$ cat src/rtl/timer_pkg.sv
// Shared constants for the timer register block: register offsets,
// reset values and TCR field positions.
package timer_pkg;

  localparam logic [11:0] OFF_TCR   = 12'h000;
  localparam logic [11:0] OFF_TDR0  = 12'h004;
  localparam logic [11:0] OFF_TDR1  = 12'h008;
  localparam logic [11:0] OFF_TCMP0 = 12'h00C;
  localparam logic [11:0] OFF_TCMP1 = 12'h010;
  localparam logic [11:0] OFF_TIER  = 12'h014;
  localparam logic [11:0] OFF_TISR  = 12'h018;
  localparam logic [11:0] OFF_THCSR = 12'h01C;

  localparam int TCR_EN          = 0;
  localparam int TCR_DIV_EN      = 1;
  localparam int TCR_DIV_VAL_LSB = 8;
  localparam int TCR_DIV_VAL_MSB = 11;

  localparam logic [3:0] DIV_VAL_RST = 4'd1;
  localparam logic [3:0] DIV_MAX     = 4'd8;

endpackage

$ cat src/rtl/timer_prescaler.sv
// Divides pclk down to the counter tick: every cycle, or every 2^div_val
// cycles when division is enabled. Restarts whenever the timer is stopped.
module timer_prescaler (
  input  logic       pclk,
  input  logic       prst,
  input  logic       timer_en,
  input  logic       halt,
  input  logic       div_en,
  input  logic [3:0] div_val,
  output logic       cnt_tick
);

  logic [7:0] psc_cnt_reg;
  logic [8:0] period_m1;
  logic       active;

  assign active    = timer_en & ~halt;
  // div_val is limited to 8 by the register block, so 2^8-1 fits in psc_cnt_reg
  assign period_m1 = 9'((9'd1 << div_val) - 9'd1);
  assign cnt_tick  = active & (~div_en | ({1'b0, psc_cnt_reg} == period_m1));

  always_ff @(posedge pclk) begin
    if (prst || !active || cnt_tick) begin
      psc_cnt_reg <= 8'd0;
    end else begin
      psc_cnt_reg <= psc_cnt_reg + 8'd1;
    end
  end

endmodule

$ cat src/rtl/timer_regs.sv
// Timer register file: APB-side register decode with byte strobes, TCR
// error checking, 64-bit counter, compare interrupt and debug halt.
module timer_regs
  import timer_pkg::*;
#(
  parameter int DATA_SIZE  = 32,
  parameter int ADDR_SIZE  = 32,
  parameter int PSTRB_SIZE = DATA_SIZE / 8
) (
  input  logic                  pclk,
  input  logic                  prst,
  input  logic                  wr_en,
  input  logic                  rd_en,
  input  logic [ADDR_SIZE-1:0]  addr,
  input  logic [DATA_SIZE-1:0]  wdata,
  input  logic [PSTRB_SIZE-1:0] pstrb,
  input  logic                  dbg_mode,
  output logic [DATA_SIZE-1:0]  rdata,
  output logic                  err_en,
  output logic                  tim_int
);

  localparam int CNT_W = 2 * DATA_SIZE;

  logic [11:0] offset;
  logic        sel_tcr, sel_tdr0, sel_tdr1, sel_tcmp0, sel_tcmp1;
  logic        sel_tier, sel_tisr, sel_thcsr;

  logic                 timer_en_reg, div_en_reg;
  logic [3:0]           div_val_reg;
  logic [CNT_W-1:0]     cnt_reg;
  logic [DATA_SIZE-1:0] tcmp0_reg, tcmp1_reg;
  logic                 int_en_reg, int_st_reg, halt_req_reg;

  logic                 halt_ack, cnt_tick, cnt_match, tcr_err;
  logic [DATA_SIZE-1:0] tcr_val;
  logic [DATA_SIZE-1:0] tcr_merged, tdr0_merged, tdr1_merged;
  logic [DATA_SIZE-1:0] tcmp0_merged, tcmp1_merged;
  logic [3:0]           new_div_val;
  logic                 new_div_en;
  logic                 unused_bits;

  assign offset    = addr[11:0];
  assign sel_tcr   = (offset == OFF_TCR);
  assign sel_tdr0  = (offset == OFF_TDR0);
  assign sel_tdr1  = (offset == OFF_TDR1);
  assign sel_tcmp0 = (offset == OFF_TCMP0);
  assign sel_tcmp1 = (offset == OFF_TCMP1);
  assign sel_tier  = (offset == OFF_TIER);
  assign sel_tisr  = (offset == OFF_TISR);
  assign sel_thcsr = (offset == OFF_THCSR);

  assign halt_ack = halt_req_reg & dbg_mode;

  always_comb begin
    tcr_val = '0;
    tcr_val[TCR_EN]     = timer_en_reg;
    tcr_val[TCR_DIV_EN] = div_en_reg;
    tcr_val[TCR_DIV_VAL_MSB:TCR_DIV_VAL_LSB] = div_val_reg;
  end

  // Byte-lane merge of the bus write into each writable register
  generate
    for (genvar gi = 0; gi < PSTRB_SIZE; gi++) begin : g_lane
      assign tcr_merged[gi*8 +: 8]   = pstrb[gi] ? wdata[gi*8 +: 8] : tcr_val[gi*8 +: 8];
      assign tdr0_merged[gi*8 +: 8]  = pstrb[gi] ? wdata[gi*8 +: 8] : cnt_reg[gi*8 +: 8];
      assign tdr1_merged[gi*8 +: 8]  = pstrb[gi] ? wdata[gi*8 +: 8] : cnt_reg[DATA_SIZE + gi*8 +: 8];
      assign tcmp0_merged[gi*8 +: 8] = pstrb[gi] ? wdata[gi*8 +: 8] : tcmp0_reg[gi*8 +: 8];
      assign tcmp1_merged[gi*8 +: 8] = pstrb[gi] ? wdata[gi*8 +: 8] : tcmp1_reg[gi*8 +: 8];
    end
  endgenerate

  assign new_div_val = tcr_merged[TCR_DIV_VAL_MSB:TCR_DIV_VAL_LSB];
  assign new_div_en  = tcr_merged[TCR_DIV_EN];

  // Divider settings are frozen while running; an illegal write is dropped whole
  assign tcr_err = (new_div_val > DIV_MAX) ||
                   (timer_en_reg && ((new_div_en != div_en_reg) || (new_div_val != div_val_reg)));
  assign err_en  = wr_en & sel_tcr & tcr_err;

  assign unused_bits = ^{addr[ADDR_SIZE-1:12], tcr_merged[DATA_SIZE-1:TCR_DIV_VAL_MSB+1],
                         tcr_merged[TCR_DIV_VAL_LSB-1:TCR_DIV_EN+1]};

  always_ff @(posedge pclk) begin
    if (prst) begin
      timer_en_reg <= 1'b0;
      div_en_reg   <= 1'b0;
      div_val_reg  <= DIV_VAL_RST;
    end else if (wr_en && sel_tcr && !tcr_err) begin
      timer_en_reg <= tcr_merged[TCR_EN];
      div_en_reg   <= new_div_en;
      div_val_reg  <= new_div_val;
    end
  end

  always_ff @(posedge pclk) begin
    if (prst) begin
      tcmp0_reg    <= '1;
      tcmp1_reg    <= '1;
      int_en_reg   <= 1'b0;
      halt_req_reg <= 1'b0;
    end else if (wr_en) begin
      if (sel_tcmp0) tcmp0_reg <= tcmp0_merged;
      if (sel_tcmp1) tcmp1_reg <= tcmp1_merged;
      if (sel_tier && pstrb[0]) int_en_reg <= wdata[0];
      if (sel_thcsr && pstrb[0]) halt_req_reg <= wdata[0];
    end
  end

  timer_prescaler u_prescaler (
    .pclk     (pclk),
    .prst     (prst),
    .timer_en (timer_en_reg),
    .halt     (halt_ack),
    .div_en   (div_en_reg),
    .div_val  (div_val_reg),
    .cnt_tick (cnt_tick)
  );

  // Software writes to the counter take priority over the tick
  always_ff @(posedge pclk) begin
    if (prst) begin
      cnt_reg <= '0;
    end else if (wr_en && sel_tdr0) begin
      cnt_reg[DATA_SIZE-1:0] <= tdr0_merged;
    end else if (wr_en && sel_tdr1) begin
      cnt_reg[CNT_W-1:DATA_SIZE] <= tdr1_merged;
    end else if (cnt_tick) begin
      cnt_reg <= cnt_reg + CNT_W'(1);
    end
  end

  assign cnt_match = (cnt_reg == {tcmp1_reg, tcmp0_reg});

  always_ff @(posedge pclk) begin
    if (prst) begin
      int_st_reg <= 1'b0;
    end else if (cnt_match) begin
      int_st_reg <= 1'b1;
    end else if (wr_en && sel_tisr && pstrb[0] && wdata[0]) begin
      int_st_reg <= 1'b0;
    end
  end

  assign tim_int = int_en_reg & int_st_reg;

  always_comb begin
    rdata = '0;
    if (rd_en) begin
      case (offset)
        OFF_TCR:   rdata = tcr_val;
        OFF_TDR0:  rdata = cnt_reg[DATA_SIZE-1:0];
        OFF_TDR1:  rdata = cnt_reg[CNT_W-1:DATA_SIZE];
        OFF_TCMP0: rdata = tcmp0_reg;
        OFF_TCMP1: rdata = tcmp1_reg;
        OFF_TIER:  rdata = {{(DATA_SIZE-1){1'b0}}, int_en_reg};
        OFF_TISR:  rdata = {{(DATA_SIZE-1){1'b0}}, int_st_reg};
        OFF_THCSR: rdata = {{(DATA_SIZE-2){1'b0}}, halt_ack, halt_req_reg};
        default:   rdata = '0;
      endcase
    end
  end

endmodule

$ cat config.mk
export PLATFORM = asap7
export DESIGN_NAME = timer_regs
export DESIGN_NICKNAME = d
export VERILOG_FILES = /design/src/rtl/timer_pkg.sv /design/src/rtl/timer_prescaler.sv /design/src/rtl/timer_regs.sv
export SDC_FILE = /design/constraint.sdc
export NUM_CORES = 1
export LEC_CHECK = 0
export BUFFER_PORTS_ARGS = -buffer_cell BUFx4_ASAP7_75t_R
export CAP_MARGIN = 20
export CORE_MARGIN = 0.5
export CORE_UTILIZATION = 50
export CORNER = BC
export CTS_BUF_LIST = BUFx16f_ASAP7_75t_R
export CTS_CLUSTER_SIZE = 8
export DETAILED_ROUTE_END_ITERATION = 10
export PLACE_DENSITY = 0.78
export RECOVER_POWER = 25
export SYNTH_ARGS = -nofsm -noshare
export SYNTH_HDL_FRONTEND = slang
export SYNTH_SLANG_ARGS = --single-unit
$ cat constraint.sdc
# times in ps, capacitances in fF
create_clock -name pclk -period 315 [get_ports pclk]
set_clock_uncertainty 5 [all_clocks]
set_input_delay 63 -clock pclk [delete_from_list [all_inputs] [get_ports pclk]]
set_output_delay 63 -clock pclk [all_outputs]
set_load 1 [all_outputs]
==> Yosys cells after proc, flatten, opt, wreduce, memory -nomap -nowiden <==
Cells that the tools add are included.
{ "totals": {"in_bits": 73, "reg_bits": 145, "out_inout_bits": 34} }
{ "classes": {"eq_ne": 20, "add_sub_neg": 3, "muxes": 14, "n_lt_le_gt_ge": 1, "n_reduce_logical": 39, "bitwise": 10, "shift": 1} }
{ "op_table": {"columns": ["cell", "count"], "rows": [
  ["one-hot mux 32 bit (8 select lines)", 1],
  ["two-way mux 32 bit", 4],
  ["adder 64 x 1 -> 64 bit, second input constant", 1],
  ["equality test 64 bit", 1],
  ["two-way mux 64 bit", 1],
  ["equality test 12 x 5 -> 1 bit, second input constant", 4],
  ["AND reduction 3 bit", 16],
  ["two-way mux 8 bit", 4],
  ["equality test 12 x 4 -> 1 bit, second input constant", 2],
  ["!= test 2 bit, second input constant", 9],
  ["equality test 12 x 3 -> 1 bit, second input constant", 1],
  ["zero test 12 bit", 1],
  ["logical AND 1 bit", 10],
  ["equality test 8 x 9 -> 1 bit", 1],
  ["left shift 1 x 4 -> 9 bit, first input constant", 1],
  ["subtractor 9 x 1 -> 9 bit, second input constant", 1],
  ["adder 8 x 1 -> 8 bit, second input constant", 1],
  ["AND 1 bit", 6],
  ["AND reduction 2 bit", 3],
  ["nonzero test 2 bit", 3],
  ["greater-than comparator 4 bit, second input constant", 1],
  ["logical OR 1 bit", 4],
  ["two-way mux 4 bit", 1],
  ["!= test 4 bit", 1],
  ["other kinds (6)", 10]
]} }

==> Longest topological paths before layout <==
Gate-level depths: netlist (run 1).
{ "depth": {"word_depth": 8, "mapped_depth": 13, "mapped_depth_nobuf": 8} }

==> Hierarchy <==
From an unflattened synthesis (run 1), not the netlist that was laid out.
{ "unflattened": {"hier_cells": 1384, "area_unflattened_um2": 164.608} }
{ "modules_own_cells": {"columns": ["module", "instances", "cells_per_inst", "area_each_um2"], "rows": [
  ["timer_regs", 1, 1306, 154.679],
  ["timer_prescaler", 1, 78, 9.929]
]} }

==> Worst setup path before layout (run 1) <==
Ideal clock, no wire load.
{ "synth_path": {"path_type": "input to register", "startpoint": "input addr[2]", "endpoint": "register cnt_reg[16]", "arrival_time_ps": 307.7, "setup_ps": 13.2, "stages": 12, "setup_slack_ps": -10.9, "path_cell_list": "BUFx3 > INVx1 > OR4x1 > OR3x1 > BUFx2 > AND3x1 > OA21x2 > BUFx3 > OR2x2 > BUFx2 > OA211x2 > AOI211x1"} }
{ "synth_via": {"elab_chain_len": 4, "elab_cells_between_ends": 9, "classes_between": "eq/ne: 4; mux: 1; reduce/logical: 4"} }
{ "synth_rtl": {"columns": ["element", "line", "text"], "rows": [
  ["start: declaration", "timer_regs.sv:14", "input logic [ADDR_SIZE-1:0] addr,"],
  ["equality test 12 x 3 -> 1 bit or equality test 12 x 4 -> 1 bit (tied branches)", "timer_regs.sv:45, timer_regs.sv:46", null],
  ["logical AND 1 bit, on equally long branches", "timer_regs.sv:124, timer_regs.sv:126", null],
  ["!= test 2 bit (no source line) or nonzero test 2 bit (tied branches)", null, null],
  ["AND reduction 3 bit (no source line)", null, null],
  ["end signal: indexed assignment", "timer_regs.sv:125", "cnt_reg[DATA_SIZE-1:0] <= tdr0_merged;"],
  ["end signal: indexed assignment", "timer_regs.sv:127", "cnt_reg[CNT_W-1:DATA_SIZE] <= tdr1_merged;"],
  ["end signal: assignment", "timer_regs.sv:129", "cnt_reg <= cnt_reg + CNT_W'(1);"],
  ["end: declaration", "timer_regs.sv:31", "logic [CNT_W-1:0] cnt_reg;"]
]} }
Several ways; a longest one is shown, not always the timed one.
A chain may end at the register's enable or synchronous reset.

==> Worst setup path after layout (run 1) <==
{ "layout_path": {"startpoint": "input addr[1]", "endpoint": "output rdata[22]"} }
{ "layout_via": {"elab_chain_len": 3, "elab_cells_between_ends": 10, "classes_between": "eq/ne: 7; mux: 2; reduce/logical: 1"} }
{ "layout_rtl": {"columns": ["element", "line", "text"], "rows": [
  ["equality test 12 x 5 -> 1 bit, or another cell as far along", "timer_regs.sv:150", "case (offset)"],
  ["one-hot mux 32 bit (8 select lines) (*)", "timer_regs.sv:150", null],
  ["two-way mux 32 bit (*)", "timer_regs.sv:149", "if (rd_en) begin"],
  ["end: declaration", "timer_regs.sv:18", "output logic [DATA_SIZE-1:0] rdata,"]
]} }
Every way passes the cells marked *; elsewhere a longest branch is shown, timed or not.

==> flow_summary.yaml, run 1 <==
clock_tree:
  clk_latency_ps: 52
  cts_buffers: 17
  ctsHoldBuffers: 0
  htree_num_levels: 4
  clk_path_buf_depth: 2
  clock_sinks: 145
  cts_tree: "done"
  cts.clk_slew.worst_paths_ps: 10
  clockRootBuffer: "BUFx16f"
setup_path:
  critical-path-top-delay-family: "simple AND/OR/NAND/NOR gates"
  path_class: "primary input to primary output"
  end_kind: "primary output"
  cp-start-kind: "primary input"
  arrival_ps: 267
  worst-path-buf-inv: 5
  path_common_cell: "BUFx6f"
  max_stage_delay_ps: 40
  path_max_fanout: 19
  required_ps: 247
  crit_path_top_delay_cell: "OR5x1"
  path_cells: "BUFx6f, OR5x1, BUFx3, NOR2x2, NAND2x1, BUFx2, OR2x6, BUFx12f, OAI22x1, OA21x2, BUFx6f"
sta:
  period_share_pct: 106.3
  setup_viol: 33
  worst_slack_ps: -19.77
  worst_pin_slew_ps: 216.6
  fmax_mhz: 2987
  finalHoldViolations: 0
  period_minus_slack_ps: 334.8
  maxSlewViolCount: 0
  grt_setup_unrepaired: "yes"
  timing.slew.headroom_pct: 32.32
cells_and_area:
  diodes: 0
  final_area_um2: 178.1
  final_common_cell: "DFFHQNx1"
  largest_reg_flops: 64
  area_delta_synth_final_pct: 17.02
  instances_no_fill: 1494
  drive_gt1_share_pct: 39.82
  fin_nets: 1426
  layout_common_cells: "DFFHQNx1 (143), AO21x1 (133), NAND2x1 (119), BUFx3 (91)"
  utilization_pct: 59.27
synthesis:
  synthXorXnorAreaFrac_pct: 7.482
  synth_compound_area_share_pct: 30.14
  ys_warn_count: 1
  yosysUniqueCellTypes: 35
  avgSynthCellArea_um2: 0.1223
  synth-seq-cells: 145
  syn_inst: 1244
  yosysSeqAreaShare_pct: 27.78
  synth_simple_gate_area_share_pct: 26.63
  synth_nets: 1317
  synthAdderAreaFrac_pct: 0.08622
  synth_comb_area_leader: "compound AO/OA/AOI/OAI gates"
  synth_area_um2: 152.2
global_routing:
  grt_pass1_vias: 11220
  grt_max_degree: 99
  grt_util_all_layers_pct: 14.60
  grt_first_pass_wirelength_mm: 6.163
  overflow: 0
pwr:
  ir_drop_mv: 6.699
  power_leakage_nw: 140.4
  p_per_area_nw_per_um2: 9863
drt:
  wl_m4_um: 634
  wl_m2_mm: 1.365
  routedWlPerCell_um: 2.746
  antenna_left: 0
  via_count: 12700
  viasPerCell: 8.501
  post-route-drc-count: 0
  dr.pass1.iters: 4
  drt-total-wl_mm: 4.102
  wl_m3_mm: 2.004
  drt_iter0_drc: 412
floorplan:
  dieWidth_um: 18.45
  dieHeight_um: 18.45
  num_io_pins: 107
  dieArea_um2: 340.3
  design.core.area_um2: 300.5
  rows: 64
  start_util_pct: 50.65
outcome:
  violations: "setup timing"
  status: "complete, but fails checks"
hold_path:
  hp-class: "primary input to flop"
placed_design:
  placed_cell_area_um2: 165.9
  dp_hpwl_mm: 2.943
  port_buffers: 86
  numPlacedInstances: 1443
  gp_congestion: 0.6165
run:
  maxCapViolations: 0
==> power breakdown <==
group	internal, mW	switching [mW]	total [mW]
clock	0.578	0.370	0.948
sequential	0.700	0.00222	0.703
combinational	0.0484	0.0575	0.106
total	1.33	0.430	1.76
==> synth_stat cells (all sizes together) <==
master	instances	area, um2
AO21	134	11.72
AO22	7	0.9185
AO33	1	0.1458
AO32	9	1.050
AND2	20	1.750
OA222	7	1.225
BUF	121	9.492
AND5	4	0.4666
NAND2	119	10.41
OA31	1	0.2187
AND3	34	2.974
DFFHQN	145	42.28
NOR3	1	0.1604
OR3	83	7.261
XNOR2	10	1.604
MAJ	1	0.1312
OAI21	26	3.033
INV	57	2.493
AND4	7	0.7144
AOI211	12	2.100
OAI22	59	8.602
XOR2	61	9.783
AOI21	25	2.916
OA22	6	0.8748
AOI221	6	1.225
AO221	5	0.7290
OR4	44	4.491
OA21	62	6.328
OR2	80	6.998
NOR2	42	3.674
OA211	41	4.782
OR5	14	1.633
==> stage by stage <==
| step | power [mW] | hold WS, ps | worst slack, ps | setup TNS, ps |
|---|---|---|---|---|
| 2_1_floorplan | 0.7892 | 39.83 | -0.7494 | -12.88 |
| 3_3_place_gp | 0.8269 | 43.30 | -21.28 | -520.1 |
| 3_5_place_dp | 0.8278 | 43.68 | -21.47 | -522.1 |
| 4_1_cts | 1.753 | 35.33 | -16.04 | -278.2 |
| 5_1_grt | 1.782 | 33.75 | -20.09 | -477.6 |
| 6_report | 1.757 | 34.96 | -19.77 | -416.6 |
==> cells by family (layout without fill, tap and decap cells) <==
group,Yosys count,count (layout)
AO/OA/AOI/OAI,401,401
XOR/XNOR,71,71
adder cells (fa/ha/maj),1,1
buffers and inverters,178,300
flip-flops,145,145
AND/OR/NAND/NOR,448,448
==> cell type report <==
type	instances	area, um2
Fill cell	1482	122.4
Inverter	57	2.508
Tap cell	128	3.732
Multi-Input combinational cell	921	98.27
Sequential cell	145	42.31
Clock buffer	19	6.094
Timing Repair Buffer	211	23.59
Clock inverter	13	1.589
==> per-layer routing <==
metal,up-vias,track usage [%],part of all wire [%]
M7,-,0,0
M6,0,0,0.024
M5,4,2.960,2.4
M4,118,5.025,15
M3,1150,29.31,49
M2,6779,33.75,33
M1,4649,-,-
==> worst register-to-register path: stages, from the launching register on <==
cell and delay [ps]:
DFFHQNx1 42, OR4x1 40, OR5x1 42, OR4x1 35, OR5x1 43, OR5x1 40
OR3x1 22, AO21x1 17, AOI21x1 9
==> final timing paths <==
kind	startpoint	to	slack, ps	cells after the start
max	addr[1]	rdata[22]	-20	11
min	wdata[25]	cnt_reg[57]	35	3
max reg2reg	cnt_reg[5]	cnt_reg[35]	5	8
min reg2reg	u_prescaler.psc_cnt_reg[5]	u_prescaler.psc_cnt_reg[5]	46	2
==> what timing repair did <==
| item | CTS | global route |
|---|---|---|
| setup buffers | 12 | 1 |
| gates resized for setup | 87 | 16 |
| endpoints found under the setup margin | 33 | 34 |
| pin swaps | 36 | 23 |
| cloned | 7 | 0 |
No activity file was read; power rests on OpenSTA's default activity.
==> inputs of run 2 (changes only) <==
--- a/config.mk
+++ b/config.mk
@@ -7,13 +7,16 @@
 export LEC_CHECK = 0
 export BUFFER_PORTS_ARGS = -buffer_cell BUFx4_ASAP7_75t_R
 export CAP_MARGIN = 20
+export CELL_PAD_IN_SITES_DETAIL_PLACEMENT = 1
+export CELL_PAD_IN_SITES_GLOBAL_PLACEMENT = 2
 export CORE_MARGIN = 0.5
-export CORE_UTILIZATION = 50
+export CORE_UTILIZATION = 40
 export CORNER = BC
 export CTS_BUF_LIST = BUFx16f_ASAP7_75t_R
 export CTS_CLUSTER_SIZE = 8
 export DETAILED_ROUTE_END_ITERATION = 10
-export PLACE_DENSITY = 0.78
+export GPL_ROUTABILITY_DRIVEN = 0
+export PLACE_DENSITY = 0.89
 export RECOVER_POWER = 25
 export SYNTH_ARGS = -nofsm -noshare
 export SYNTH_HDL_FRONTEND = slang
==> constraint.sdc (replaced) <==
# times in ps, capacitances in fF
create_clock -name pclk -period 320 [get_ports pclk]
set_clock_uncertainty 5 [all_clocks]
set_input_delay 64 -clock pclk [delete_from_list [all_inputs] [get_ports pclk]]
set_output_delay 64 -clock pclk [all_outputs]
set_load 1 [all_outputs]
==> run 2 against run 1 <==
The flow still finishes with violations (setup timing). Global-route usage shrank 1.4 points. Via count is 0.10% higher. Wire length increased by 11%. Non-clock buffer count rose by 8. Largest power group unchanged. First-iteration DRC count is 14% lower. Sequential cell count unchanged. Worst setup slack gained 14 ps. Critical path type unchanged.
==> flow_summary.yaml, run 2 (synthesis results as in run 1) <==
sta:
  worst_slack_ps: -6.170
  timing.slew.headroom_pct: 22.63
  maxSlewViolCount: 0
  setup_viol: 21
  finalHoldViolations: 0
  fmax_mhz: 3066
  period_share_pct: 101.9
  grt_setup_unrepaired: "yes"
  worst_pin_slew_ps: 247.6
  period_minus_slack_ps: 326.2
  fin_setup_tns_ps: -59.06
placed_design:
  place_worst_setup_slack_ps: -17.90
  dp_hpwl_mm: 3.370
  port_buffers: 86
  placed_cell_area_um2: 167.1
clock_tree:
  clk_latency_ps: 49
  ctsHoldBuffers: 0
  cts.clk_slew.worst_paths_ps: 9
  htree_num_levels: 4
  cts_tree: "done"
  clockRootBuffer: "BUFx16f"
  clock_sinks: 145
  cts_buffers: 17
  clk_path_buf_depth: 2
outcome:
  violations: "setup timing"
  status: "complete, but fails checks"
global_routing:
  grt_pass1_vias: 11760
  grt_first_pass_wirelength_mm: 6.692
  grt_max_degree: 99
  overflow: 0
  grt_util_all_layers_pct: 13.19
cells_and_area:
  layout_common_cells: "DFFHQNx1 (143), AO21x1 (134), NAND2x1 (119), BUFx3 (100)"
  final_area_um2: 177.3
  fillers: 2452
  multi_input_area_um2: 98.18
  drive_gt1_share_pct: 39.81
  largest_reg_flops: 64
  final_common_cell: "DFFHQNx1"
  seq_area_um2: 42.31
  area_delta_synth_final_pct: 16.50
  diodes: 0
  fin_nets: 1434
setup_path:
  crit_path_top_delay_cell: "OR5x1"
  path_common_cell: "BUFx6f"
  path_cells: "BUFx6f, OR5x1, OR3x2, OR3x2, BUFx6f, BUFx6f, OA222x2, AOI21x1, BUFx4f"
  path_class: "primary input to primary output"
  end_kind: "primary output"
  required_ps: 251
  path_max_fanout: 6
  max_stage_delay_ps: 39
  cp-start-kind: "primary input"
  worst-path-buf-inv: 4
  arrival_ps: 257
  critical-path-top-delay-family: "simple AND/OR/NAND/NOR gates"
drt:
  dr.pass1.iters: 4
  viasPerCell: 8.375
  post-route-drc-count: 0
  drt-total-wl_mm: 4.533
  via_count: 12710
  drt_iter0_drc: 353
  antenna_left: 0
  routedWlPerCell_um: 2.986
pwr:
  finalPower_mw: 1.682
  ir_drop_mv: 5.149
  power_leakage_nw: 138.5
  p_per_area_nw_per_um2: 9489
run:
  maxCapViolations: 0
floorplan:
  start_util_pct: 40.27
  design.core.area_um2: 377.9
  dieArea_um2: 420.5
  rows: 72
  num_io_pins: 107
  dieHeight_um: 20.51
  dieWidth_um: 20.51
hold_path:
  hp-class: "primary input to flop"
run 2: cell types whose count changed in the layout (fill, tap and decap cells not counted), moves of 2 or more:
cell          previous run  this run
CKINVDCx5p33             2         0
BUFx12f                  7         4
INVx1                   56        58
BUFx6f                  51        32
INVx2                    3         8
BUFx4f                  10        29
INVx5                    6         0
BUFx3                   91       100
run 2: routing by layer:
layer | GRT usage (%) | wire, um
M2 | 30.57 | 1684
M3 | 27.46 | 2264
M4 | 3.651 | 507
M5 | 2.041 | 75
M6 | 0 | 2
M7 | 0 | 0
run 2: per-stage QoR:
| step | hold slack, ps | cells | util (%) |
|---|---|---|---|
| finish | 36.18 | 1518 | 46.91 |
| global route | 36.62 | 1518 | 46.91 |
| CTS | 34.00 | 1516 | 46.82 |
| detailed placement | 45.99 | 1469 | 44.21 |
| global placement | 45.40 | 1469 | 44.21 |
| floorplan | 39.83 | 1244 | - |
run 2: worst paths after layout:
path	start	slack, ps	depth (start not counted)	endpoint
max	addr[1]	-6	9	rdata[8]
min	wdata[25]	36	3	cnt_reg[57]
max reg2reg	cnt_reg[19]	15	9	cnt_reg[48]
min reg2reg	u_prescaler.psc_cnt_reg[5]	46	2	u_prescaler.psc_cnt_reg[5]
run 2: layout make-up:
type / count / area share, %
Tap cell: 144 / 2.368
Inverter: 57 / 1.414
Timing Repair Buffer: 219 / 13.09
Sequential cell: 145 / 23.87
Clock inverter: 13 / 0.4441
Multi-Input combinational cell: 921 / 55.38
Clock buffer: 19 / 3.437
run 2: worst reg2reg max path, stage delays in order, from the launching register on:
cell      delay, ps
DFFHQNx1         37
OR4x1            38
OR5x1            53
OR3x1            35
OR4x1            40
BUFx3            23
OAI21x1          11
OA21x2           17
AO221x1          17
OA211x2          20
run 2: timing repair:
action,in CTS,in global routing
cloned,3,0
endpoints found under the setup margin,33,33
pin swaps,33,32
resized for setup,60,16
setup buffers,12,2
run 2: where the power goes:
| part | switching (mW) | internal (mW) |
|---|---|---|
| logic | 0.0576 | 0.0475 |
| registers | 0.00200 | 0.691 |
| clock network | 0.330 | 0.554 |
==> inputs of run 3 (changes only) <==
--- a/config.mk
+++ b/config.mk
@@ -7,16 +7,14 @@
 export LEC_CHECK = 0
 export BUFFER_PORTS_ARGS = -buffer_cell BUFx4_ASAP7_75t_R
 export CAP_MARGIN = 20
-export CELL_PAD_IN_SITES_DETAIL_PLACEMENT = 1
-export CELL_PAD_IN_SITES_GLOBAL_PLACEMENT = 2
 export CORE_MARGIN = 0.5
-export CORE_UTILIZATION = 40
+export CORE_UTILIZATION = 50
 export CORNER = BC
 export CTS_BUF_LIST = BUFx16f_ASAP7_75t_R
 export CTS_CLUSTER_SIZE = 8
 export DETAILED_ROUTE_END_ITERATION = 10
 export GPL_ROUTABILITY_DRIVEN = 0
-export PLACE_DENSITY = 0.89
+export PLACE_DENSITY = 0.76
 export RECOVER_POWER = 25
 export SYNTH_ARGS = -nofsm -noshare
 export SYNTH_HDL_FRONTEND = slang
==> run 3 against run 2 <==
The flow still finishes with violations (setup timing). Sequential share of layout area is essentially flat. Register-to-register slack lost 9.7 ps. Core utilization grew 12 points. Clock power grew 11%. Via count shrank 0.50%. Critical path type unchanged.
==> flow_summary.yaml, run 3 (synthesis results as in run 1) <==
setup_path:
  path_class: "primary input to primary output"
  max_stage_delay_ps: 39
  end_kind: "primary output"
  crit_path_top_delay_cell: "OR3x2"
  cp-start-kind: "primary input"
  required_ps: 251
  path_common_cell: "OR3x2"
  arrival_ps: 258
  path_max_fanout: 9
  path_cells: "BUFx4, OR4x1, OR3x2, OR3x2, BUFx6f, OA222x2, AOI21x1, BUFx4f"
cells_and_area:
  instances_no_fill: 1493
  final_common_cell: "DFFHQNx1"
  diodes: 0
  layout_common_cells: "DFFHQNx1 (142), AO21x1 (134), NAND2x1 (118), BUFx3 (93), OR3x1 (80)"
  utilization_pct: 59.11
  drive_gt1_share_pct: 39.78
  area_delta_synth_final_pct: 16.71
  largest_reg_flops: 64
  fin_nets: 1425
global_routing:
  grt_pass1_vias: 11210
  grt_max_degree: 69
  grt_first_pass_wirelength_mm: 6.149
  grt_util_all_layers_pct: 14.63
  overflow: 0
clock_tree:
  clk_latency_ps: 48
  clockRootBuffer: "BUFx16f"
  cts_tree: "done"
  cts.clk_slew.worst_paths_ps: 10
  cts_buffers: 17
  clock_sinks: 145
  ctsHoldBuffers: 0
  htree_num_levels: 4
  clk_path_buf_depth: 2
pwr:
  power_leakage_nw: 139.6
  p_per_area_nw_per_um2: 10000
  ir_drop_mv: 6.026
placed_design:
  numPlacedInstances: 1442
  dp_hpwl_mm: 2.963
  port_buffers: 86
floorplan:
  dieArea_um2: 340.3
  dieHeight_um: 18.45
  dieWidth_um: 18.45
  start_util_pct: 50.65
  design.core.area_um2: 300.5
  rows: 64
  num_io_pins: 107
drt:
  viasPerCell: 8.473
  drt_iter0_drc: 302
  dr.pass1.iters: 4
  routedWlPerCell_um: 2.766
  drt-total-wl_mm: 4.129
  post-route-drc-count: 0
  via_count: 12650
  antenna_left: 0
sta:
  worst_pin_slew_ps: 183.5
  finalHoldViolations: 0
  worst_slack_ps: -6.857
  fmax_mhz: 3059
  setup_viol: 31
  maxSlewViolCount: 0
  timing.slew.headroom_pct: 42.66
  period_minus_slack_ps: 326.9
  grt_setup_unrepaired: "yes"
  period_share_pct: 102.1
outcome:
  status: "complete, but fails checks"
  violations: "setup timing"
hold_path:
  hp-class: "primary input to flop"
run:
  maxCapViolations: 0
## run 3: final timing paths
| kind | from | endpoint | slack, ps | cells past startpoint |
|---|---|---|---|---|
| min reg2reg | cnt_reg[44] | cnt_reg[44] | 45 | 1 |
| max reg2reg | cnt_reg[5] | cnt_reg[59] | 5 | 9 |
| max | addr[8] | rdata[8] | -7 | 8 |
| min | wdata[25] | cnt_reg[57] | 36 | 3 |
## run 3: what timing repair did
item,4_1_cts,5_1_grt
gates cloned,7,1
setup endpoints to repair,33,34
setup buffers,10,3
pin swaps,24,27
gates resized for setup,61,27
## run 3: layout make-up
type                    instances  area [um2]
clock inverters                10      0.6998
flip-flops and latches        145       42.33
fillers                      1521       122.9
clock buffers                  22       7.057
multi-input cells             921       98.39
repair buffers                210       22.91
well taps                     128       3.732
inverters                      57       2.508
## run 3: report_power, final
part	switching (mW)	internal (mW)
Sequential	0.00212	0.691
Combinational	0.0567	0.0477
Clock	0.341	0.637
Total	0.400	1.38
## run 3: per-layer routing
metal  track usage, %  share of wire (%)  wire length, um
M6                  0                  0                0
M5              2.157                1.9               77
M2              34.26                 34             1397
M4              4.300                 15              603
M7                  0                  0                0
M3              30.18                 50             2049
## run 3: per-stage QoR
step | worst slack (ps) | TNS (ps) | instance area [um2] | power [mW] | hold WS [ps]
CTS | -11.95 | -127.7 | 177.0 | 1.777 | 33.27
global route | -9.552 | -153.9 | 177.6 | 1.802 | 35.83
detailed placement | -18.14 | -483.3 | 165.8 | 0.8148 | 43.85
global placement | -18.13 | -451.7 | 165.8 | 0.8143 | 43.32
finish | -6.857 | -77.20 | 177.6 | 1.776 | 35.70
floorplan | 1.216 | 0 | 152.3 | 0.7768 | 39.83
## run 3: critical path: cells and delay by family
family | cells | cell delay, ps
AND/OR/NAND/NOR | 3 | 101
buffers and inverters | 3 | 54
AO/OA/AOI/OAI | 2 | 35
